The PDK used here is ASAP7 with modified .lib files: the timing, capacitance and power values were changed, while the .lef, .gds and wire RC files are unchanged. All results below are for the modified .lib, and differ from what the original PDK gives.

$ cat src/rtl/mem_pkg.sv
// Shared definitions for the unified-memory arbiter: data-phase state encoding,
// requester port indices and default bus widths.
package mem_pkg;

  localparam int unsigned DEF_AW = 32;
  localparam int unsigned DEF_DW = 32;

  localparam int unsigned PORT_C = 0;
  localparam int unsigned PORT_D = 1;
  localparam int unsigned NUM_PORTS = 2;

  localparam logic [1:0] IDLE = 2'd0;
  localparam logic [1:0] RD_C = 2'd1;
  localparam logic [1:0] RD_D = 2'd2;

  typedef enum logic [1:0] {
    StIdle = IDLE,
    StRdC  = RD_C,
    StRdD  = RD_D
  } state_e;

endpackage

$ cat src/rtl/arb_age_cnt.sv
// Saturating wait counter for one low-priority requester. promote_o is raised once the
// requester has been denied MaxWait consecutive cycles.
module arb_age_cnt #(
  parameter int unsigned MaxWait = 4,
  parameter int unsigned CntW    = 4
) (
  input  logic clk,
  input  logic reset,
  input  logic req_i,
  input  logic gnt_i,
  output logic promote_o
);

  logic [CntW-1:0] cnt_q, cnt_d;
  logic            at_max;

  assign at_max = (cnt_q == CntW'(MaxWait));

  always_comb begin
    cnt_d = cnt_q;
    if (!req_i || gnt_i) begin
      cnt_d = '0;
    end else if (!at_max) begin
      cnt_d = cnt_q + 1'b1;
    end
  end

  always_ff @(posedge clk or posedge reset) begin
    if (reset) begin
      cnt_q <= '0;
    end else begin
      cnt_q <= cnt_d;
    end
  end

  assign promote_o = at_max;

endmodule

$ cat src/rtl/mem_arbiter.sv
// Two-port arbiter in front of the core's unified memory: fixed priority to the core,
// with an aging counter that periodically lets the DMA port through.
module mem_arbiter
  import mem_pkg::*;
#(
  parameter int unsigned AW      = DEF_AW,
  parameter int unsigned DW      = DEF_DW,
  parameter int unsigned MAXWAIT = 4
) (
  input  logic          clk,
  input  logic          reset,
  input  logic          c_req,
  input  logic          c_we,
  input  logic [AW-1:0] c_adr,
  input  logic [DW-1:0] c_wd,
  output logic          c_gnt,
  output logic [DW-1:0] c_rd,
  output logic          c_rvalid,
  input  logic          d_req,
  input  logic          d_we,
  input  logic [AW-1:0] d_adr,
  input  logic [DW-1:0] d_wd,
  output logic          d_gnt,
  output logic [DW-1:0] d_rd,
  output logic          d_rvalid,
  output logic          mem_en,
  output logic          mem_we,
  output logic [AW-1:0] mem_adr,
  output logic [DW-1:0] mem_wd,
  input  logic [DW-1:0] mem_rd
);

  logic                 promote;
  logic [NUM_PORTS-1:0] gnt;
  state_e               state_q, state_d;

  arb_age_cnt #(
    .MaxWait(MAXWAIT),
    .CntW   (4)
  ) u_age_cnt (
    .clk      (clk),
    .reset    (reset),
    .req_i    (d_req),
    .gnt_i    (gnt[PORT_D]),
    .promote_o(promote)
  );

  // Grants are masked while reset is held so every output reads 0 during reset.
  always_comb begin
    gnt = '0;
    if (!reset) begin
      if (promote && d_req) begin
        gnt[PORT_D] = 1'b1;
      end else if (c_req) begin
        gnt[PORT_C] = 1'b1;
      end else if (d_req) begin
        gnt[PORT_D] = 1'b1;
      end
    end
  end

  assign c_gnt = gnt[PORT_C];
  assign d_gnt = gnt[PORT_D];

  always_comb begin
    mem_en  = 1'b0;
    mem_we  = 1'b0;
    mem_adr = '0;
    mem_wd  = '0;
    unique case (gnt)
      2'b01: begin
        mem_en  = 1'b1;
        mem_we  = c_we;
        mem_adr = c_adr;
        mem_wd  = c_wd;
      end
      2'b10: begin
        mem_en  = 1'b1;
        mem_we  = d_we;
        mem_adr = d_adr;
        mem_wd  = d_wd;
      end
      default: ;
    endcase
  end

  // Data-phase tracking: the next state depends only on this cycle's grant, so a new
  // address phase can overlap the previous read's data phase.
  always_comb begin
    state_d = StIdle;
    if (gnt[PORT_C] && !c_we) begin
      state_d = StRdC;
    end else if (gnt[PORT_D] && !d_we) begin
      state_d = StRdD;
    end
  end

  always_ff @(posedge clk or posedge reset) begin
    if (reset) begin
      state_q <= StIdle;
    end else begin
      state_q <= state_d;
    end
  end

  assign c_rvalid = (state_q == StRdC);
  assign d_rvalid = (state_q == StRdD);
  assign c_rd     = c_rvalid ? mem_rd : '0;
  assign d_rd     = d_rvalid ? mem_rd : '0;

endmodule

$ cat config.mk
export PLATFORM = asap7
export DESIGN_NAME = mem_arbiter
export DESIGN_NICKNAME = d
export VERILOG_FILES = /design/src/rtl/mem_pkg.sv /design/src/rtl/arb_age_cnt.sv /design/src/rtl/mem_arbiter.sv
export SDC_FILE = /design/constraint.sdc
export NUM_CORES = 1
export LEC_CHECK = 0
export BUFFER_PORTS_ARGS = -buffer_cell BUFx2_ASAP7_75t_R
export CORE_ASPECT_RATIO = 0.9
export CORE_MARGIN = 1.5
export CORE_UTILIZATION = 31
export CORNER = TC
export DETAILED_ROUTE_END_ITERATION = 8
export GPL_ROUTABILITY_DRIVEN = 0
export PLACE_DENSITY_LB_ADDON = 0.2
export SETUP_SLACK_MARGIN = 2.0
export SLEW_MARGIN = 30
export SYNTH_ARGS = -nofsm -noshare
export SYNTH_HDL_FRONTEND = slang
export SYNTH_SLANG_ARGS = --single-unit
export TC_NLDM_LIB_FILES = /design/modified/asap7sc7p5t_AO_RVT_TT_nldm_211120.lib /design/modified/asap7sc7p5t_INVBUF_RVT_TT_nldm_220122.lib /design/modified/asap7sc7p5t_OA_RVT_TT_nldm_211120.lib /design/modified/asap7sc7p5t_SIMPLE_RVT_TT_nldm_211120.lib /design/modified/asap7sc7p5t_SEQ_RVT_TT_nldm_220123.lib
$ cat constraint.sdc
# times in ps, capacitances in fF
create_clock -name clk -period 195 [get_ports clk]
set_input_delay 19.5 -clock clk [delete_from_list [all_inputs] [get_ports clk]]
set_output_delay 19.5 -clock clk [all_outputs]
set_load 0.5 [all_outputs]
$ cat asap7_excerpts/config.mk
# Excerpt of asap7/config.mk
# The design's config.mk overrides what is set with ?=.
export DONT_USE_CELLS          = *x1p*_ASAP7* *xp*_ASAP7*
export DONT_USE_CELLS          += SDF* ICG*
export MIN_ROUTING_LAYER       ?= M2
export MIN_CLK_ROUTING_LAYER   ?= M4
export MAX_ROUTING_LAYER       ?= M7
$ cat asap7_excerpts/tech.lef
# Excerpt of asap7/lef/asap7_tech_1x_201209.lef
LAYER M1
  TYPE ROUTING ;
  DIRECTION VERTICAL ;
  PITCH 0.036 ;
  WIDTH 0.018 ;
END M1
LAYER M2
  TYPE ROUTING ;
  DIRECTION HORIZONTAL ;
  WIDTH 0.018 ;
  PITCH 0.045 0.036 ;
END M2
LAYER M3
  TYPE ROUTING ;
  DIRECTION VERTICAL ;
  PITCH 0.036 ;
  WIDTH 0.018 ;
END M3
LAYER M4
  TYPE ROUTING ;
  DIRECTION HORIZONTAL ;
  PITCH 0.048 ;
  WIDTH 0.024 ;
END M4
LAYER M5
  TYPE ROUTING ;
  DIRECTION VERTICAL ;
  PITCH 0.048 ;
  WIDTH 0.024 ;
END M5
LAYER M6
  TYPE ROUTING ;
  DIRECTION HORIZONTAL ;
  PITCH 0.064 ;
  WIDTH 0.032 ;
END M6
LAYER M7
  TYPE ROUTING ;
  DIRECTION VERTICAL ;
  PITCH 0.064 ;
  WIDTH 0.032 ;
  TYPE ROUTING ;
  DIRECTION VERTICAL ;
END M7
# Excerpt of asap7/lef/asap7sc7p5t_28_R_1x_220121a.lef
SITE asap7sc7p5t
  CLASS CORE ;
  SIZE 0.054 BY 0.270 ;
END asap7sc7p5t
$ cat asap7_excerpts/setRC.tcl
# Excerpt of asap7/setRC.tcl
# kohm/um and fF/um, for estimates until the routed wires are extracted.
set_layer_rc -layer M2 -resistance 4.62311E-02 -capacitance 1.84542E-01
set_layer_rc -layer M3 -resistance 3.63251E-02 -capacitance 1.53955E-01
set_layer_rc -layer M4 -resistance 2.03083E-02 -capacitance 1.89434E-01
set_layer_rc -layer M5 -resistance 1.93005E-02 -capacitance 1.71593E-01
set_layer_rc -layer M6 -resistance 1.18619E-02 -capacitance 1.76146E-01
set_layer_rc -layer M7 -resistance 1.25311E-02 -capacitance 1.47030E-01
set_wire_rc -signal -resistance 3.23151E-02 -capacitance 1.73323E-01
set_wire_rc -clock -resistance 5.13971E-02 -capacitance 1.44549E-01
$ cat asap7_excerpts/modified/cells.lib
/* Modified .lib (not the original ASAP7 values) */
/* Excerpt of the modified library that the flow read. Cells: for some kinds of gate, the type with
   the most total area after synthesis of the first run. It also covers part of the worst setup path
   after layout of the first run. Delay tables are given for some arcs of that path, cut to the rows
   and columns near its slews and loads. Of an arc's conditions, only those that set its delay on
   the path are kept. The other tables are samples, cut to their first index points. All files have
   the units and conditions of the first. Everything else is left out. */
/* /design/modified/asap7sc7p5t_AO_RVT_TT_nldm_211120.lib (modified) */
library (asap7sc7p5t_AO_RVT_TT_nldm_211120) {
  delay_model : table_lookup;
  capacitive_load_unit (1,ff);
  leakage_power_unit : "1pW";
  time_unit : "1ps";
  voltage_unit : "1V";
  input_threshold_pct_fall : 50;
  input_threshold_pct_rise : 50;
  nom_voltage : 0.7;
  output_threshold_pct_fall : 50;
  output_threshold_pct_rise : 50;
  slew_lower_threshold_pct_fall : 10;
  slew_lower_threshold_pct_rise : 10;
  slew_upper_threshold_pct_fall : 90;
  slew_upper_threshold_pct_rise : 90;
  lu_table_template (delay_template_7x7_x1) {
    variable_1 : input_net_transition;
    variable_2 : total_output_net_capacitance;
  }
  power_lut_template (power_template_7x7_x1) {
    variable_1 : input_transition_time;
    variable_2 : total_output_net_capacitance;
  }
  cell (AO33x2_ASAP7_75t_R) {
    area : 0.1458;
    leakage_power () {
      value : 136.361;
    }
    pin (Y) {
      direction : output;
      function : "(A1 * A2 * A3) + (B1 * B2 * B3)";
      max_capacitance : 92.16;
      timing () {
        related_pin : "B1";
        timing_sense : positive_unate;
        timing_type : combinational;
        when : "(A1 * A2 * !A3 * B2 * B3)";
        cell_fall (delay_template_7x7_x1) {
          index_1 ("5, 10, 20");
          index_2 ("1.44, 2.88, 5.76");
          values ( \
            "23.4894, 26.0796, 30.2004", \
            "24.3132, 26.8903, 31.0045", \
            "26.0759, 28.6572, 32.7827" \
          );
        }
      }
      internal_power () {
        related_pin : "B3";
        when : "(!A1 * !A2 * !A3 * B1 * B2)";
        rise_power (power_template_7x7_x1) {
          index_1 ("5, 10, 20");
          index_2 ("1.44, 2.88");
          values ( \
            "0.116094, 0.119662", \
            "0.114809, 0.118283", \
            "0.112516, 0.115676" \
          );
        }
      }
    }
    pin (A1) {
      direction : input;
      capacitance : 0.497614;
    }
    pin (A2) {
      direction : input;
      capacitance : 0.433256;
    }
    pin (A3) {
      direction : input;
      capacitance : 0.466787;
    }
    pin (B1) {
      direction : input;
      capacitance : 0.5307;
    }
    pin (B2) {
      direction : input;
      capacitance : 0.472567;
    }
    pin (B3) {
      direction : input;
      capacitance : 0.493924;
    }
  }
}
/* /design/modified/asap7sc7p5t_INVBUF_RVT_TT_nldm_220122.lib (modified) */
library (asap7sc7p5t_INVBUF_RVT_TT_nldm_211120) {
  lu_table_template (delay_template_7x7_x1) {
    variable_1 : input_net_transition;
    variable_2 : total_output_net_capacitance;
  }
  power_lut_template (power_template_7x7_x1) {
    variable_1 : input_transition_time;
    variable_2 : total_output_net_capacitance;
  }
  cell (BUFx2_ASAP7_75t_R) {
    area : 0.0729;
    leakage_power () {
      value : 94.1339;
    }
    pin (Y) {
      direction : output;
      function : "A";
      max_capacitance : 92.16;
      internal_power () {
        related_pin : "A";
        rise_power (power_template_7x7_x1) {
          index_1 ("5, 10");
          index_2 ("1.44, 2.88");
          values ( \
            "0.128607, 0.134757", \
            "0.12591, 0.131549" \
          );
        }
      }
    }
    pin (A) {
      direction : input;
      capacitance : 0.464823;
    }
  }
  cell (BUFx6f_ASAP7_75t_R) {
    area : 0.1458;
    pin (Y) {
      direction : output;
      function : "A";
      max_capacitance : 184.32;
      timing () {
        related_pin : "A";
        timing_sense : positive_unate;
        timing_type : combinational;
        cell_fall (delay_template_7x7_x1) {
          index_1 ("5, 10, 20");
          index_2 ("2.88, 5.76, 11.52, 23.04");
          values ( \
            "11.8918, 13.5782, 16.3981, 21.4315", \
            "13.2644, 14.9521, 17.7777, 22.8188", \
            "15.9453, 17.6092, 20.435, 25.4641" \
          );
        }
      }
    }
    pin (A) {
      direction : input;
      capacitance : 1.0465;
    }
  }
  cell (INVx1_ASAP7_75t_R) {
    area : 0.04374;
    leakage_power () {
      value : 46.5545;
    }
    pin (Y) {
      direction : output;
      function : "!A";
      max_capacitance : 46.08;
      timing () {
        related_pin : "A";
        timing_sense : negative_unate;
        timing_type : combinational;
        cell_rise (delay_template_7x7_x1) {
          index_1 ("5, 10, 20");
          index_2 ("0.72, 1.44, 2.88");
          values ( \
            "5.11129, 7.28253, 11.5259", \
            "6.43753, 8.59577, 12.8115", \
            "8.57897, 11.2988, 15.6618" \
          );
        }
      }
    }
    pin (A) {
      direction : input;
      capacitance : 0.42775;
    }
  }
}
/* /design/modified/asap7sc7p5t_OA_RVT_TT_nldm_211120.lib (modified) */
library (asap7sc7p5t_OA_RVT_TT_nldm_211120) {
  lu_table_template (delay_template_7x7_x1) {
    variable_1 : input_net_transition;
    variable_2 : total_output_net_capacitance;
  }
  cell (OA211x2_ASAP7_75t_R) {
    area : 0.11664;
    leakage_power () {
      value : 101.405;
    }
    pin (Y) {
      direction : output;
      function : "(A1 * B * C) + (A2 * B * C)";
      max_capacitance : 92.16;
      timing () {
        related_pin : "A1";
        timing_sense : positive_unate;
        timing_type : combinational;
        cell_rise (delay_template_7x7_x1) {
          index_1 ("5, 10, 20");
          index_2 ("1.44, 2.88, 5.76");
          values ( \
            "16.932, 19.6266, 24.1256", \
            "17.8389, 20.5369, 25.0305", \
            "19.8309, 22.5192, 26.9996" \
          );
        }
      }
    }
    pin (A1) {
      direction : input;
      capacitance : 0.375831;
    }
    pin (A2) {
      direction : input;
      capacitance : 0.398019;
    }
    pin (B) {
      direction : input;
      capacitance : 0.303235;
    }
    pin (C) {
      direction : input;
      capacitance : 0.31143;
    }
  }
}
/* /design/modified/asap7sc7p5t_SIMPLE_RVT_TT_nldm_211120.lib (modified) */
library (asap7sc7p5t_SIMPLE_RVT_TT_nldm_211120) {
  lu_table_template (delay_template_7x7_x1) {
    variable_1 : input_net_transition;
    variable_2 : total_output_net_capacitance;
  }
  power_lut_template (power_template_7x7_x1) {
    variable_1 : input_transition_time;
    variable_2 : total_output_net_capacitance;
  }
  cell (AND3x1_ASAP7_75t_R) {
    area : 0.08748;
    leakage_power () {
      value : 65.494;
    }
    pin (Y) {
      direction : output;
      function : "(A * B * C)";
      max_capacitance : 46.08;
      timing () {
        related_pin : "A";
        timing_sense : positive_unate;
        timing_type : combinational;
        cell_rise (delay_template_7x7_x1) {
          index_1 ("5, 10, 20");
          index_2 ("0.72, 1.44, 2.88");
          values ( \
            "21.9032, 25.6856, 32.1542", \
            "23.199, 27.0287, 33.423", \
            "26.0651, 29.7847, 36.242" \
          );
        }
      }
      internal_power () {
        related_pin : "C";
        rise_power (power_template_7x7_x1) {
          index_1 ("5, 10");
          index_2 ("0.72, 1.44, 2.88");
          values ( \
            "0.0740353, 0.0772649, 0.080736", \
            "0.0716008, 0.0746823, 0.0781743" \
          );
        }
      }
    }
    pin (A) {
      direction : input;
      capacitance : 0.460009;
    }
    pin (B) {
      direction : input;
      capacitance : 0.431352;
    }
    pin (C) {
      direction : input;
      capacitance : 0.430786;
    }
  }
  cell (NAND2x1_ASAP7_75t_R) {
    area : 0.08748;
    leakage_power () {
      value : 47.4425;
    }
    pin (Y) {
      direction : output;
      function : "(!A) + (!B)";
      max_capacitance : 46.08;
      timing () {
        related_pin : "B";
        timing_sense : negative_unate;
        timing_type : combinational;
        cell_fall (delay_template_7x7_x1) {
          index_1 ("10, 20");
          index_2 ("1.44, 2.88, 5.76");
          values ( \
            "6.88392, 9.65772, 15.2086", \
            "8.7829, 11.8896, 17.4104" \
          );
        }
      }
    }
    pin (A) {
      direction : input;
      capacitance : 0.980281;
    }
    pin (B) {
      direction : input;
      capacitance : 0.980428;
    }
  }
  cell (OR4x1_ASAP7_75t_R) {
    area : 0.10206;
    leakage_power () {
      value : 50.6313;
    }
    pin (Y) {
      direction : output;
      function : "(A) + (B) + (C) + (D)";
      max_capacitance : 46.08;
    }
    pin (A) {
      direction : input;
      capacitance : 0.542519;
    }
    pin (B) {
      direction : input;
      capacitance : 0.502188;
    }
    pin (C) {
      direction : input;
      capacitance : 0.498477;
    }
    pin (D) {
      direction : input;
      capacitance : 0.516181;
    }
  }
  cell (OR4x2_ASAP7_75t_R) {
    area : 0.11664;
    pin (Y) {
      direction : output;
      function : "(A) + (B) + (C) + (D)";
      max_capacitance : 92.16;
      timing () {
        related_pin : "D";
        timing_sense : positive_unate;
        timing_type : combinational;
        cell_fall (delay_template_7x7_x1) {
          index_1 ("5, 10, 20");
          index_2 ("2.88, 5.76, 11.52");
          values ( \
            "41.6163, 47.7614, 57.7041", \
            "42.4972, 48.6473, 58.5944", \
            "44.0301, 50.1918, 60.1398" \
          );
        }
      }
    }
    pin (A) {
      direction : input;
      capacitance : 0.540769;
    }
    pin (B) {
      direction : input;
      capacitance : 0.501935;
    }
    pin (C) {
      direction : input;
      capacitance : 0.498975;
    }
    pin (D) {
      direction : input;
      capacitance : 0.514822;
    }
  }
  cell (TIEHIx1_ASAP7_75t_R) {
    area : 0.04374;
    leakage_power () {
      value : 0.780381;
    }
    pin (H) {
      direction : output;
      function : "1";
    }
  }
  cell (XNOR2x2_ASAP7_75t_R) {
    area : 0.16038;
    leakage_power () {
      value : 137.191;
    }
    pin (Y) {
      direction : output;
      function : "(A * B) + (!A * !B)";
      max_capacitance : 92.16;
      timing () {
        related_pin : "A";
        timing_sense : positive_unate;
        timing_type : combinational;
        when : "B";
        cell_rise (delay_template_7x7_x1) {
          index_1 ("5, 10");
          index_2 ("1.44, 2.88");
          values ( \
            "13.183, 15.4078", \
            "13.8781, 16.1026" \
          );
        }
      }
    }
    pin (A) {
      direction : input;
      capacitance : 0.807304;
    }
    pin (B) {
      direction : input;
      capacitance : 0.780489;
    }
  }
}
/* /design/modified/asap7sc7p5t_SEQ_RVT_TT_nldm_220123.lib (modified) */
library (asap7sc7p5t_SEQ_RVT_TT_nldm_220123) {
  lu_table_template (delay_template_7x7) {
    variable_1 : input_net_transition;
    variable_2 : total_output_net_capacitance;
  }
  cell (DFFASRHQNx1_ASAP7_75t_R) {
    area : 0.37908;
    leakage_power () {
      value : 181.79;
    }
    pin (QN) {
      direction : output;
      function : "IQN";
      max_capacitance : 46.08;
      timing () {
        related_pin : "CLK";
        timing_sense : non_unate;
        timing_type : rising_edge;
        cell_rise (delay_template_7x7) {
          index_1 ("5, 10");
          index_2 ("1.44, 2.88");
          values ( \
            "34.4483, 39.651", \
            "35.4993, 40.7055" \
          );
        }
      }
    }
    pin (CLK) {
      direction : input;
      capacitance : 0.425867;
    }
    pin (D) {
      direction : input;
      capacitance : 0.516745;
    }
    pin (RESETN) {
      direction : input;
      capacitance : 0.680607;
    }
    pin (SETN) {
      direction : input;
      capacitance : 0.993094;
    }
    ff (IQN,IQNN) {
      clear : "!SETN";
      clocked_on : "CLK";
      next_state : "!D";
      preset : "!RESETN";
    }
  }
}
Results with the modified .lib:
The excerpt's cells in the synthesized netlist of the first run:

Cells by type
* AO33x2: number 65, area of all instances 9.477 µm²
* AND3x1: number 66, area of all instances 5.774 µm²
* BUFx2: number 39, area of all instances 2.843 µm²
* DFFASRHQNx1: number 6, area of all instances 2.274 µm²
* OA211x2: number 4, area of all instances 0.467 µm²
* INVx1: number 8, area of all instances 0.350 µm²
* NAND2x1: number 2, area of all instances 0.175 µm²
* XNOR2x2: number 1, area of all instances 0.160 µm²
* BUFx6f: number 1, area of all instances 0.146 µm²
* OR4x1: number 1, area of all instances 0.102 µm²
* TIEHIx1: number 1, area of all instances 0.044 µm²
* other types (10): number 19, area of all instances 2.114 µm²
* total: number 213, area of all instances 23.926 µm²

Worst setup path after layout of the first run, arc by arc:

Loads are pin plus wire capacitance. Wire resistance can move a delay away from a plain table lookup.

* path type: register to output
* clock arrival at the launching flip-flop: 25.3 ps

Arcs
* DFFASRHQNx1: timing arc CLK->QN, edges rise->rise, input wire delay 0.0 ps, input slew 8.4 ps, fanout 2, load capacitance 1.74 fF, cell delay 36.2 ps
* NAND2x1: timing arc B->Y, edges rise->fall, input wire delay 0.1 ps, input slew 17.9 ps, fanout 2, load capacitance 1.48 fF, cell delay 8.4 ps
* OR4x2: timing arc D->Y, edges fall->fall, input wire delay 0.1 ps, input slew 9.9 ps, fanout 3, load capacitance 3.05 fF, cell delay 42.7 ps
* BUFx6f: timing arc A->Y, edges fall->fall, input wire delay 0.4 ps, input slew 19.5 ps, fanout 3, load capacitance 5.55 fF, cell delay 17.2 ps
* BUFx6f: timing arc A->Y, edges fall->fall, input wire delay 0.5 ps, input slew 8.7 ps, fanout 11, load capacitance 7.36 fF, cell delay 15.2 ps
* AO33x2: timing arc B1->Y, edges fall->fall, input wire delay 0.6 ps, input slew 10.3 ps, fanout 1, load capacitance 0.57 fF, cell delay 22.8 ps
* BUFx2: timing arc A->Y, edges fall->fall, input wire delay 0.0 ps, input slew 8.5 ps, fanout 1, load capacitance 1.13 fF, cell delay 14.2 ps

* data arrival time: 183.8 ps
* data required time: 175.5 ps
* setup slack: -8.3 ps

Results with the modified .lib:
==> results.json, run 1 <==
{
  "crit_path_end_kind": "primary output",
  "cpMostUsedCell": "BUFx6f",
  "final_cell_mix": "BUFx2, AND3x1, AO33x2",
  "dpl.hpwl_um": 1270,
  "rrSetupSlack_ps": 49,
  "grt_pass1_wl_um": 2200,
  "wl_per_cell_um": 2.78,
  "min_period_ps": 203,
  "hold_path_class": "input port to asynchronous set/reset pin",
  "switching_share_pct": 40.8,
  "grt_max_degree": 69,
  "die_area_um2": 139,
  "firstDrtPassIters": 5,
  "place_inst": 547,
  "synth_cells": 213,
  "start_kind": "flop",
  "overflow": 0,
  "finalNonFillerCells": 564,
  "fin_crit_sh_pct": 104,
  "drt_wl_total_um": 1570,
  "yosys_register_bits": 6,
  "die_w_um": 12.3,
  "yosysSeqAreaShare_pct": 9.51,
  "fill_cells": 433,
  "power_density_mw_per_mm2": 3980,
  "syn2layout_area_growth_pct": 102,
  "cts_tree": "done",
  "diodes": 0,
  "finalHoldViolCount": 0,
  "slew_violations": 0,
  "ioPinCount": 300,
  "p_comb_share_pct": 80.1,
  "nets": 672,
  "critPathTopFamily": "simple AND/OR/NAND/NOR gates",
  "p_sw_uw": 78.5,
  "worst_pin_slew_ps": 112,
  "violations": "negative setup slack",
  "critical_path_class": "flop to primary output",
  "track_usage_pct": 12.5,
  "avgSynthCellArea_um2": 0.112,
  "grt_pass1_vias": 3812,
  "cap_violations": 0,
  "layout_commonest_cell": "BUFx2",
  "finalSetupViolCount": 61,
  "root_buffer": "BUFx2",
  "netlist_area_um2": 23.9,
  "drc": 0,
  "cts_buffer_depth": 2,
  "crit_fanout": 11,
  "ir_worst_vdd_mv": 1.46,
  "p_clk_share_pct": 11.7,
  "rsz0062_at_grt": "yes",
  "max_stage_delay_ps": 43,
  "detail-route-antenna-nets": 0,
  "status": "finished, violations left",
  "dr.first_iter.drc_count": 233,
  "cts_hold_buf": 0,
  "power_leakage_nw": 35.8,
  "power_frac_seq_pct": 8.2,
  "clk_latency_ps": 25,
  "slew_headroom_pct": 65.0,
  "fin_ws_ps": -8.27,
  "path_buf_inv": 3,
  "vias": 4220,
  "htreeDepth": 1,
  "cts_made_buffers": 3,
  "row_count": 30,
  "port_buffers": 299,
  "initial_core_util_pct": 32.0,
  "viasPerCell": 7.48,
  "crit_required_ps": 176,
  "die_h_um": 11.3,
  "fin_util_pct": 64.5,
  "synth.distinct_cells": 21,
  "fmax_mhz": 4920,
  "p_int_uw": 114,
  "core_region_area_um2": 74.8,
  "crit_path_top_delay_cell": "OR4x2",
  "drive_gt1_share_pct": 82.3,
  "crit_chain": "NAND2x1 > OR4x2 > BUFx6f > BUFx6f > AO33x2 > BUFx2",
  "clk_pin_slew_ps": 8,
  "ys.warnings.count": 1,
  "crit_arrival_ps": 184,
  "skew_ps": 1.00,
  "cts_sinks": 6
}
## worst reg2reg max path, stage by stage (launching register included)
cell	delay (ps)
DFFASRHQNx1	36
BUFx3	17
AND2x2	20
AO31x2	15
BUFx6f	19
AND3x1	26
## path summary, 6_finish.rpt
path,startpoint,cells past startpoint,to
max in group asynchronous,reset,2,state_q[0]
worst max register to register,u_age_cnt.cnt_q[1],5,state_q[1]
worst min-delay path,reset,2,u_age_cnt.cnt_q[1]
min in group clk,d_we,3,state_q[1]
worst max-delay path,u_age_cnt.cnt_q[1],6,mem_adr[26]
worst min register to register,u_age_cnt.cnt_q[3],3,u_age_cnt.cnt_q[0]
## Yosys cell counts (all sizes together)
library cell	n	area, um^2
AND2	8	0.700
AND3	66	5.77
AO31	1	0.233
AO33	65	9.48
BUF	43	3.34
DFFASRHQN	6	2.27
INV	9	0.408
NAND2	2	0.175
OA21	1	0.102
OA211	4	0.467
OA31	1	0.219
OAI21	1	0.117
OR2	1	0.0875
OR3	1	0.0875
OR4	1	0.102
TIEHI	1	0.0437
XNOR2	1	0.160
XOR2	1	0.160
## power by group through the flow
| stage | combinational [mW] | sequential [mW] | clock, mW |
|---|---|---|---|
| floorplan | 0.0620 | 0.0169 | 0 |
| global placement | 0.146 | 0.0158 | 0 |
| detailed placement | 0.147 | 0.0159 | 0 |
| CTS | 0.151 | 0.0157 | 0.0228 |
| global route | 0.162 | 0.0158 | 0.0244 |
| finish | 0.154 | 0.0157 | 0.0225 |
## per-layer routing
layer / vias to the layer above / global-route usage [%] / routed length, um
M4: 173 / 9.13 / 300
M1: 1505 / - / -
M6: 0 / 0 / 0
M2: 1954 / 23.3 / 453
M7: - / 0 / 0
M5: 2 / 7.04 / 190
M3: 586 / 22.3 / 623
## what timing repair did
| item | in CTS | in global routing |
|---|---|---|
| setup endpoints to repair | 67 | 67 |
| pin swaps | 2 | 2 |
| gates cloned | 5 | 0 |
| endpoints found under the hold margin | 0 | 0 |
| setup buffers | 4 | 5 |
| gates resized for setup | 40 | 2 |
## metrics by stage
step	hold slack, ps	setup slack (ps)	power (mW)	instance area (um^2)	TNS, ps
after detailed placement	30.3	18.2	0.163	45.8	0
after global routing	3.53	-12.9	0.203	48.2	-722
after CTS	3.10	-6.41	0.190	47.7	-330
final	3.45	-8.27	0.192	48.2	-410
after floorplan	12.4	28.1	0.0789	24.1	0
after global placement	30.1	19.8	0.161	45.8	0
## cell type report
type                            count  area [um^2]  area share (%)
Multi-Input combinational cell    154         17.9            37.1
Timing Repair Buffer              326         25.4            52.7
Inverter                            9        0.423           0.876
Tie cell                            6        0.262           0.544
Clock buffer                        3        0.219           0.453
Sequential cell                     6         2.27            4.71
Tap cell                           60         1.75            3.63
## flip-flops by register name, indices dropped and copies added (netlist names)
register and count:
state_q 2, u_age_cnt.cnt_q 4
## kinds of logic (layout without fill, tap and decap cells)
| kind of cell | Yosys count | count (layout) | share of synthesized area, % |
|---|---|---|---|
| buffers and inverters | 52 | 338 | 15.7 |
| xor gates and xnor gates | 2 | 2 | 1.34 |
| other | 1 | 6 | 0.183 |
| AOI/OAI and AO/OA | 73 | 73 | 44.4 |
| and+or+nand+nor | 79 | 79 | 28.9 |
| DFF | 6 | 6 | 9.51 |
No activity file was read; power rests on OpenSTA's default activity.
==> inputs of run 2 (changes only) <==
Settings changed: CAP_MARGIN from default to 20, PLACE_DENSITY from default to 0.87, PLACE_DENSITY_LB_ADDON 0.2 to default, SETUP_SLACK_MARGIN 2.0 to 30.0.
Results with the modified .lib:
==> run 2 against run 1 <==
Effect of this change: the flow still finishes with violations (negative setup slack); maximum frequency increased by 0.85%; total power increased by 5.1%; via count increased by 2.4%; sequential power about the same; wire length increased by 0.38%; clock power increased by 5%; register-to-register slack got worse by 7 ps; hold slack improved by 0.22 ps; combinational power increased by 6%; critical endpoint is now mem_wd[29].
==> results.json, run 2 (same netlist as run 1, synthesis figures left out) <==
{
  "violations": "negative setup slack",
  "fin_ws_ps": -6.56,
  "finalHoldViolCount": 0,
  "die_h_um": 11.3,
  "skew_ps": 1.15,
  "crit_path_top_delay_cell": "DFFASRHQNx1",
  "drc": 0,
  "finalSetupViolCount": 66,
  "largestRegisters": "u_age_cnt.cnt_q x4, state_q x2",
  "critical_path_class": "flop to primary output",
  "worst_pin_slew_ps": 55.0,
  "wl_per_cell_um": 2.78,
  "vias": 4320,
  "hold_path_class": "input port to asynchronous set/reset pin",
  "cts_sinks": 6,
  "nets": 675,
  "min_period_ps": 202,
  "tns_ps": -320,
  "fmax_mhz": 4960,
  "clk_pin_slew_ps": 9,
  "pre_cts_ws_ps": 18.2,
  "clk_latency_ps": 26,
  "drive_gt1_share_pct": 82.4,
  "dr.first_iter.drc_count": 181,
  "layout_commonest_cell": "BUFx2",
  "drt_wl_total_um": 1570,
  "detail-route-antenna-nets": 0,
  "port_buffers": 299,
  "critPathTopFamily": "buffers and inverters",
  "track_usage_pct": 12.3,
  "diodes": 0,
  "overflow": 0,
  "m3_length_um": 654,
  "slew_violations": 0,
  "ir_worst_vdd_mv": 1.10,
  "ioPinCount": 300,
  "initial_core_util_pct": 32.0,
  "power_density_mw_per_mm2": 4080,
  "syn2layout_area_growth_pct": 107,
  "core_region_area_um2": 74.8,
  "path_buf_inv": 3,
  "root_buffer": "BUFx2",
  "crit_fanout": 12,
  "fin_util_pct": 66.3,
  "viasPerCell": 7.62,
  "htreeDepth": 1,
  "largest_reg_flops": 4,
  "grt_pass1_wl_um": 2190,
  "grt_max_degree": 53,
  "wl_m2_um": 450,
  "firstDrtPassIters": 4,
  "crit_arrival_ps": 182,
  "fill_cells": 401,
  "power_leakage_nw": 37.9,
  "crit_path_end_kind": "primary output",
  "start_kind": "flop",
  "crit_chain": "OR4x2 > BUFx6f > BUFx12f > AO33x2 > BUFx3",
  "cts_tree": "done",
  "cap_violations": 0,
  "largest-register": "u_age_cnt.cnt_q",
  "die_w_um": 12.3,
  "die_area_um2": 139,
  "dpl.hpwl_um": 1290,
  "row_count": 30,
  "max_stage_delay_ps": 44,
  "cts_hold_buf": 0,
  "fin_crit_sh_pct": 103,
  "cts_made_buffers": 3,
  "grt_pass1_vias": 3917,
  "rsz0062_at_grt": "yes",
  "wl_m4_um": 281,
  "crit_required_ps": 176,
  "cts_buffer_depth": 2,
  "fin_total_pwr_uw": 202,
  "slew_headroom_pct": 82.8,
  "status": "finished, violations left",
  "final_cell_mix": "BUFx2, AND3x1, AO33x2"
}
-- run 2: layout make-up --
type / count / area [um^2] / area share (%)
sequential: 6 / 2.27 / 4.59
multi-input combinational: 154 / 18.1 / 36.4
clock buffer: 3 / 0.219 / 0.441
inverter: 9 / 0.423 / 0.853
tap: 60 / 1.75 / 3.53
timing repair buffer: 329 / 26.6 / 53.6
tie: 6 / 0.262 / 0.530
-- run 2: per-layer routing --
layer  GRT usage, %  vias up  share of wire (%)
M1                -     1511                  -
M2             23.8     2038                 29
M3             22.4      589                 42
M4             7.72      182                 18
M5             6.89        0                 12
M6                0        0                  0
M7                0        -                  0
-- run 2: report_power, final --
group	switching, mW	internal, mW
clock	0.0121	0.0116
combinational	0.0691	0.0934
sequential	0.00107	0.0146
total	0.0823	0.120
-- run 2: timing repair --
action                     4_1_cts  5_1_grt
pin swaps                        3        5
gates resized for setup         76        6
setup endpoints to repair       68      100
setup buffers                    3        4
cloned                           6        1
-- run 2: final timing paths --
| check | startpoint | end | slack (ps) | cells after the start |
|---|---|---|---|---|
| min | reset | u_age_cnt.cnt_q[1] | 4 | 2 |
| max | u_age_cnt.cnt_q[2] | mem_wd[29] | -7 | 5 |
| min in group clk | d_we | state_q[1] | 13 | 3 |
| min reg2reg | u_age_cnt.cnt_q[3] | u_age_cnt.cnt_q[0] | 59 | 3 |
| max in group asynchronous | reset | state_q[0] | 180 | 2 |
| max reg2reg | u_age_cnt.cnt_q[1] | state_q[1] | 42 | 5 |
-- run 2: per-stage QoR --
step | instance area, um^2 | instances | hold slack [ps]
2_1_floorplan | 24.3 | 218 | 12.4
3_3_place_gp | 46.0 | 550 | 29.7
3_5_place_dp | 46.0 | 550 | 29.9
4_1_cts | 48.8 | 562 | 2.88
5_1_grt | 49.6 | 567 | 4.00
6_report | 49.6 | 567 | 3.67
==> inputs of run 3 (changes only) <==
--- a/config.mk
+++ b/config.mk
@@ -7,5 +7,4 @@
 export LEC_CHECK = 0
 export BUFFER_PORTS_ARGS = -buffer_cell BUFx2_ASAP7_75t_R
-export CAP_MARGIN = 20
 export CORE_ASPECT_RATIO = 0.9
 export CORE_MARGIN = 1.5
@@ -16,5 +15,5 @@
 export PLACE_DENSITY = 0.87
 export SETUP_SLACK_MARGIN = 30.0
-export SLEW_MARGIN = 30
+export SLEW_MARGIN = 0
 export SYNTH_ARGS = -nofsm -noshare
 export SYNTH_HDL_FRONTEND = slang
==> constraint.sdc (replaced) <==
# times in ps, capacitances in fF
create_clock -name clk -period 195 [get_ports clk]
set_input_delay 19.5 -clock clk [delete_from_list [all_inputs] [get_ports clk]]
set_output_delay 19.5 -clock clk [all_outputs]
set_load 5 [all_outputs]
Results with the modified .lib:
==> run 3 against run 2 <==
Effect of this change: the run still ends with negative setup slack unresolved; total power rose by 47%; utilization increased by 6.9 points; first-iteration DRC count shrank 1.7%; critical path type unchanged; critical endpoint is now mem_adr[12].
==> results.json, run 3 (same netlist as run 1, synthesis figures left out) <==
{
  "worst_pin_slew_ps": 50.2,
  "skew_ps": 1.03,
  "drive_gt1_share_pct": 82.8,
  "nets": 680,
  "dr.first_iter.drc_count": 178,
  "cts_made_buffers": 3,
  "cts_sinks": 6,
  "track_usage_pct": 13.4,
  "slew_headroom_pct": 84.3,
  "htreeDepth": 1,
  "crit_chain": "NAND2x1 > OR4x1 > BUFx3 > BUFx12f > AO33x2 > BUFx6f",
  "power_frac_seq_pct": 5.3,
  "crit_required_ps": 176,
  "fin_total_pwr_uw": 297,
  "viasPerCell": 7.74,
  "power_leakage_nw": 45.7,
  "firstDrtPassIters": 4,
  "die_area_um2": 139,
  "fin_ws_ps": -9.51,
  "detail-route-antenna-nets": 0,
  "dpl.hpwl_um": 1300,
  "largestRegisters": "u_age_cnt.cnt_q x4, state_q x2",
  "start_kind": "flop",
  "wl_per_cell_um": 2.97,
  "die_w_um": 12.3,
  "largest_reg_flops": 4,
  "fin_crit_sh_pct": 105,
  "diodes": 0,
  "finalNonFillerCells": 572,
  "finalHoldViolCount": 0,
  "p_int_uw": 147,
  "clk_pin_slew_ps": 8,
  "core_region_area_um2": 74.8,
  "p_comb_share_pct": 86.9,
  "crit_path_end_kind": "primary output",
  "status": "finished, violations left",
  "grt_pass1_wl_um": 2330,
  "clk_latency_ps": 26,
  "violations": "negative setup slack",
  "hold_path_class": "input port to asynchronous set/reset pin",
  "syn2layout_area_growth_pct": 129,
  "crit_path_top_delay_cell": "OR4x1",
  "cap_violations": 0,
  "final_cell_mix": "BUFx2, BUFx6f, AND3x1",
  "vias": 4430,
  "critical_path_class": "flop to primary output",
  "die_h_um": 11.3,
  "initial_core_util_pct": 32.0,
  "grt_max_degree": 51,
  "row_count": 30,
  "ir_worst_vdd_mv": 1.67,
  "max_stage_delay_ps": 37,
  "p_sw_uw": 151,
  "cts_tree": "done",
  "layout_commonest_cell": "BUFx2",
  "rsz0062_at_grt": "yes",
  "finalSetupViolCount": 66,
  "p_clk_share_pct": 7.8,
  "slew_violations": 0,
  "ioPinCount": 300,
  "place_inst": 552,
  "fmax_mhz": 4890,
  "root_buffer": "BUFx2",
  "crit_arrival_ps": 185,
  "port_buffers": 299,
  "largest-register": "u_age_cnt.cnt_q",
  "cts_hold_buf": 0,
  "overflow": 0,
  "min_period_ps": 205,
  "fin_hold_ws_ps": 3.97,
  "switching_share_pct": 50.7,
  "grt_pass1_vias": 4073,
  "crit_fanout": 15,
  "cts_buffer_depth": 2,
  "power_density_mw_per_mm2": 5430,
  "drt_wl_total_um": 1700,
  "drc": 0
}
## run 3: path summary, 6_finish.rpt
check / slack, ps / end / from / cells past startpoint
min in group clk: 15 / state_q[0] / c_we / 3
min: 4 / u_age_cnt.cnt_q[0] / reset / 2
max reg2reg: 54 / u_age_cnt.cnt_q[2] / u_age_cnt.cnt_q[1] / 5
min reg2reg: 62 / u_age_cnt.cnt_q[0] / u_age_cnt.cnt_q[3] / 3
max in group asynchronous: 180 / state_q[1] / reset / 2
max: -10 / mem_adr[12] / u_age_cnt.cnt_q[1] / 6
## run 3: stage by stage
step | util, % | worst slack (ps) | setup TNS (ps) | area (um^2)
2_1_floorplan | - | 21.3 | 0 | 24.1
3_3_place_gp | 61.9 | 17.3 | 0 | 46.3
3_5_place_dp | 61.9 | 16.7 | 0 | 46.3
4_1_cts | 71.7 | -7.48 | -314 | 53.6
5_1_grt | 73.1 | -13.1 | -655 | 54.7
6_report | 73.1 | -9.51 | -410 | 54.7
## run 3: what timing repair did
action / CTS / global route
endpoints found under the setup margin: 110 / 116
endpoints found under the hold margin: 0 / 0
pin swaps: 7 / 10
gates cloned: 8 / 1
resized for setup: 224 / 35
setup buffers: 5 / 3
## run 3: area by class of cell
cell class	instances	area, um^2
Sequential cell	6	2.27
Inverter	9	0.452
Multi-Input combinational cell	155	18.3
Tie cell	6	0.262
Timing Repair Buffer	333	31.4
Fill cell	357	20.1
Clock buffer	3	0.219
Tap cell	60	1.75
## run 3: worst max-delay path: cells and delay by family, from the launching register on
kind	cells	cell delay (ps)
buffers and inverters	3	49
AND/OR/NAND/NOR	2	45
AO/OA/AOI/OAI	1	25
flip-flops	1	37
## run 3: power by group through the flow
stage | combinational [mW] | clock [mW] | sequential [mW]
after CTS | 0.251 | 0.0235 | 0.0156
after global routing | 0.266 | 0.0248 | 0.0158
after floorplan | 0.123 | 0 | 0.0169
after detailed placement | 0.210 | 0 | 0.0158
after global placement | 0.208 | 0 | 0.0157
final | 0.258 | 0.0231 | 0.0157
## run 3: layer usage
metal / wire [um] / up-vias / share of wire (%) / global-route usage, %
M2: 451 / 2128 / 27 / 22.6
M7: 0 / - / 0 / 0
M5: 198 / 0 / 12 / 8.17
M6: 0 / 0 / 0 / 0
M4: 347 / 170 / 20 / 11.5
M1: - / 1524 / - / -
M3: 697 / 608 / 41 / 24.3
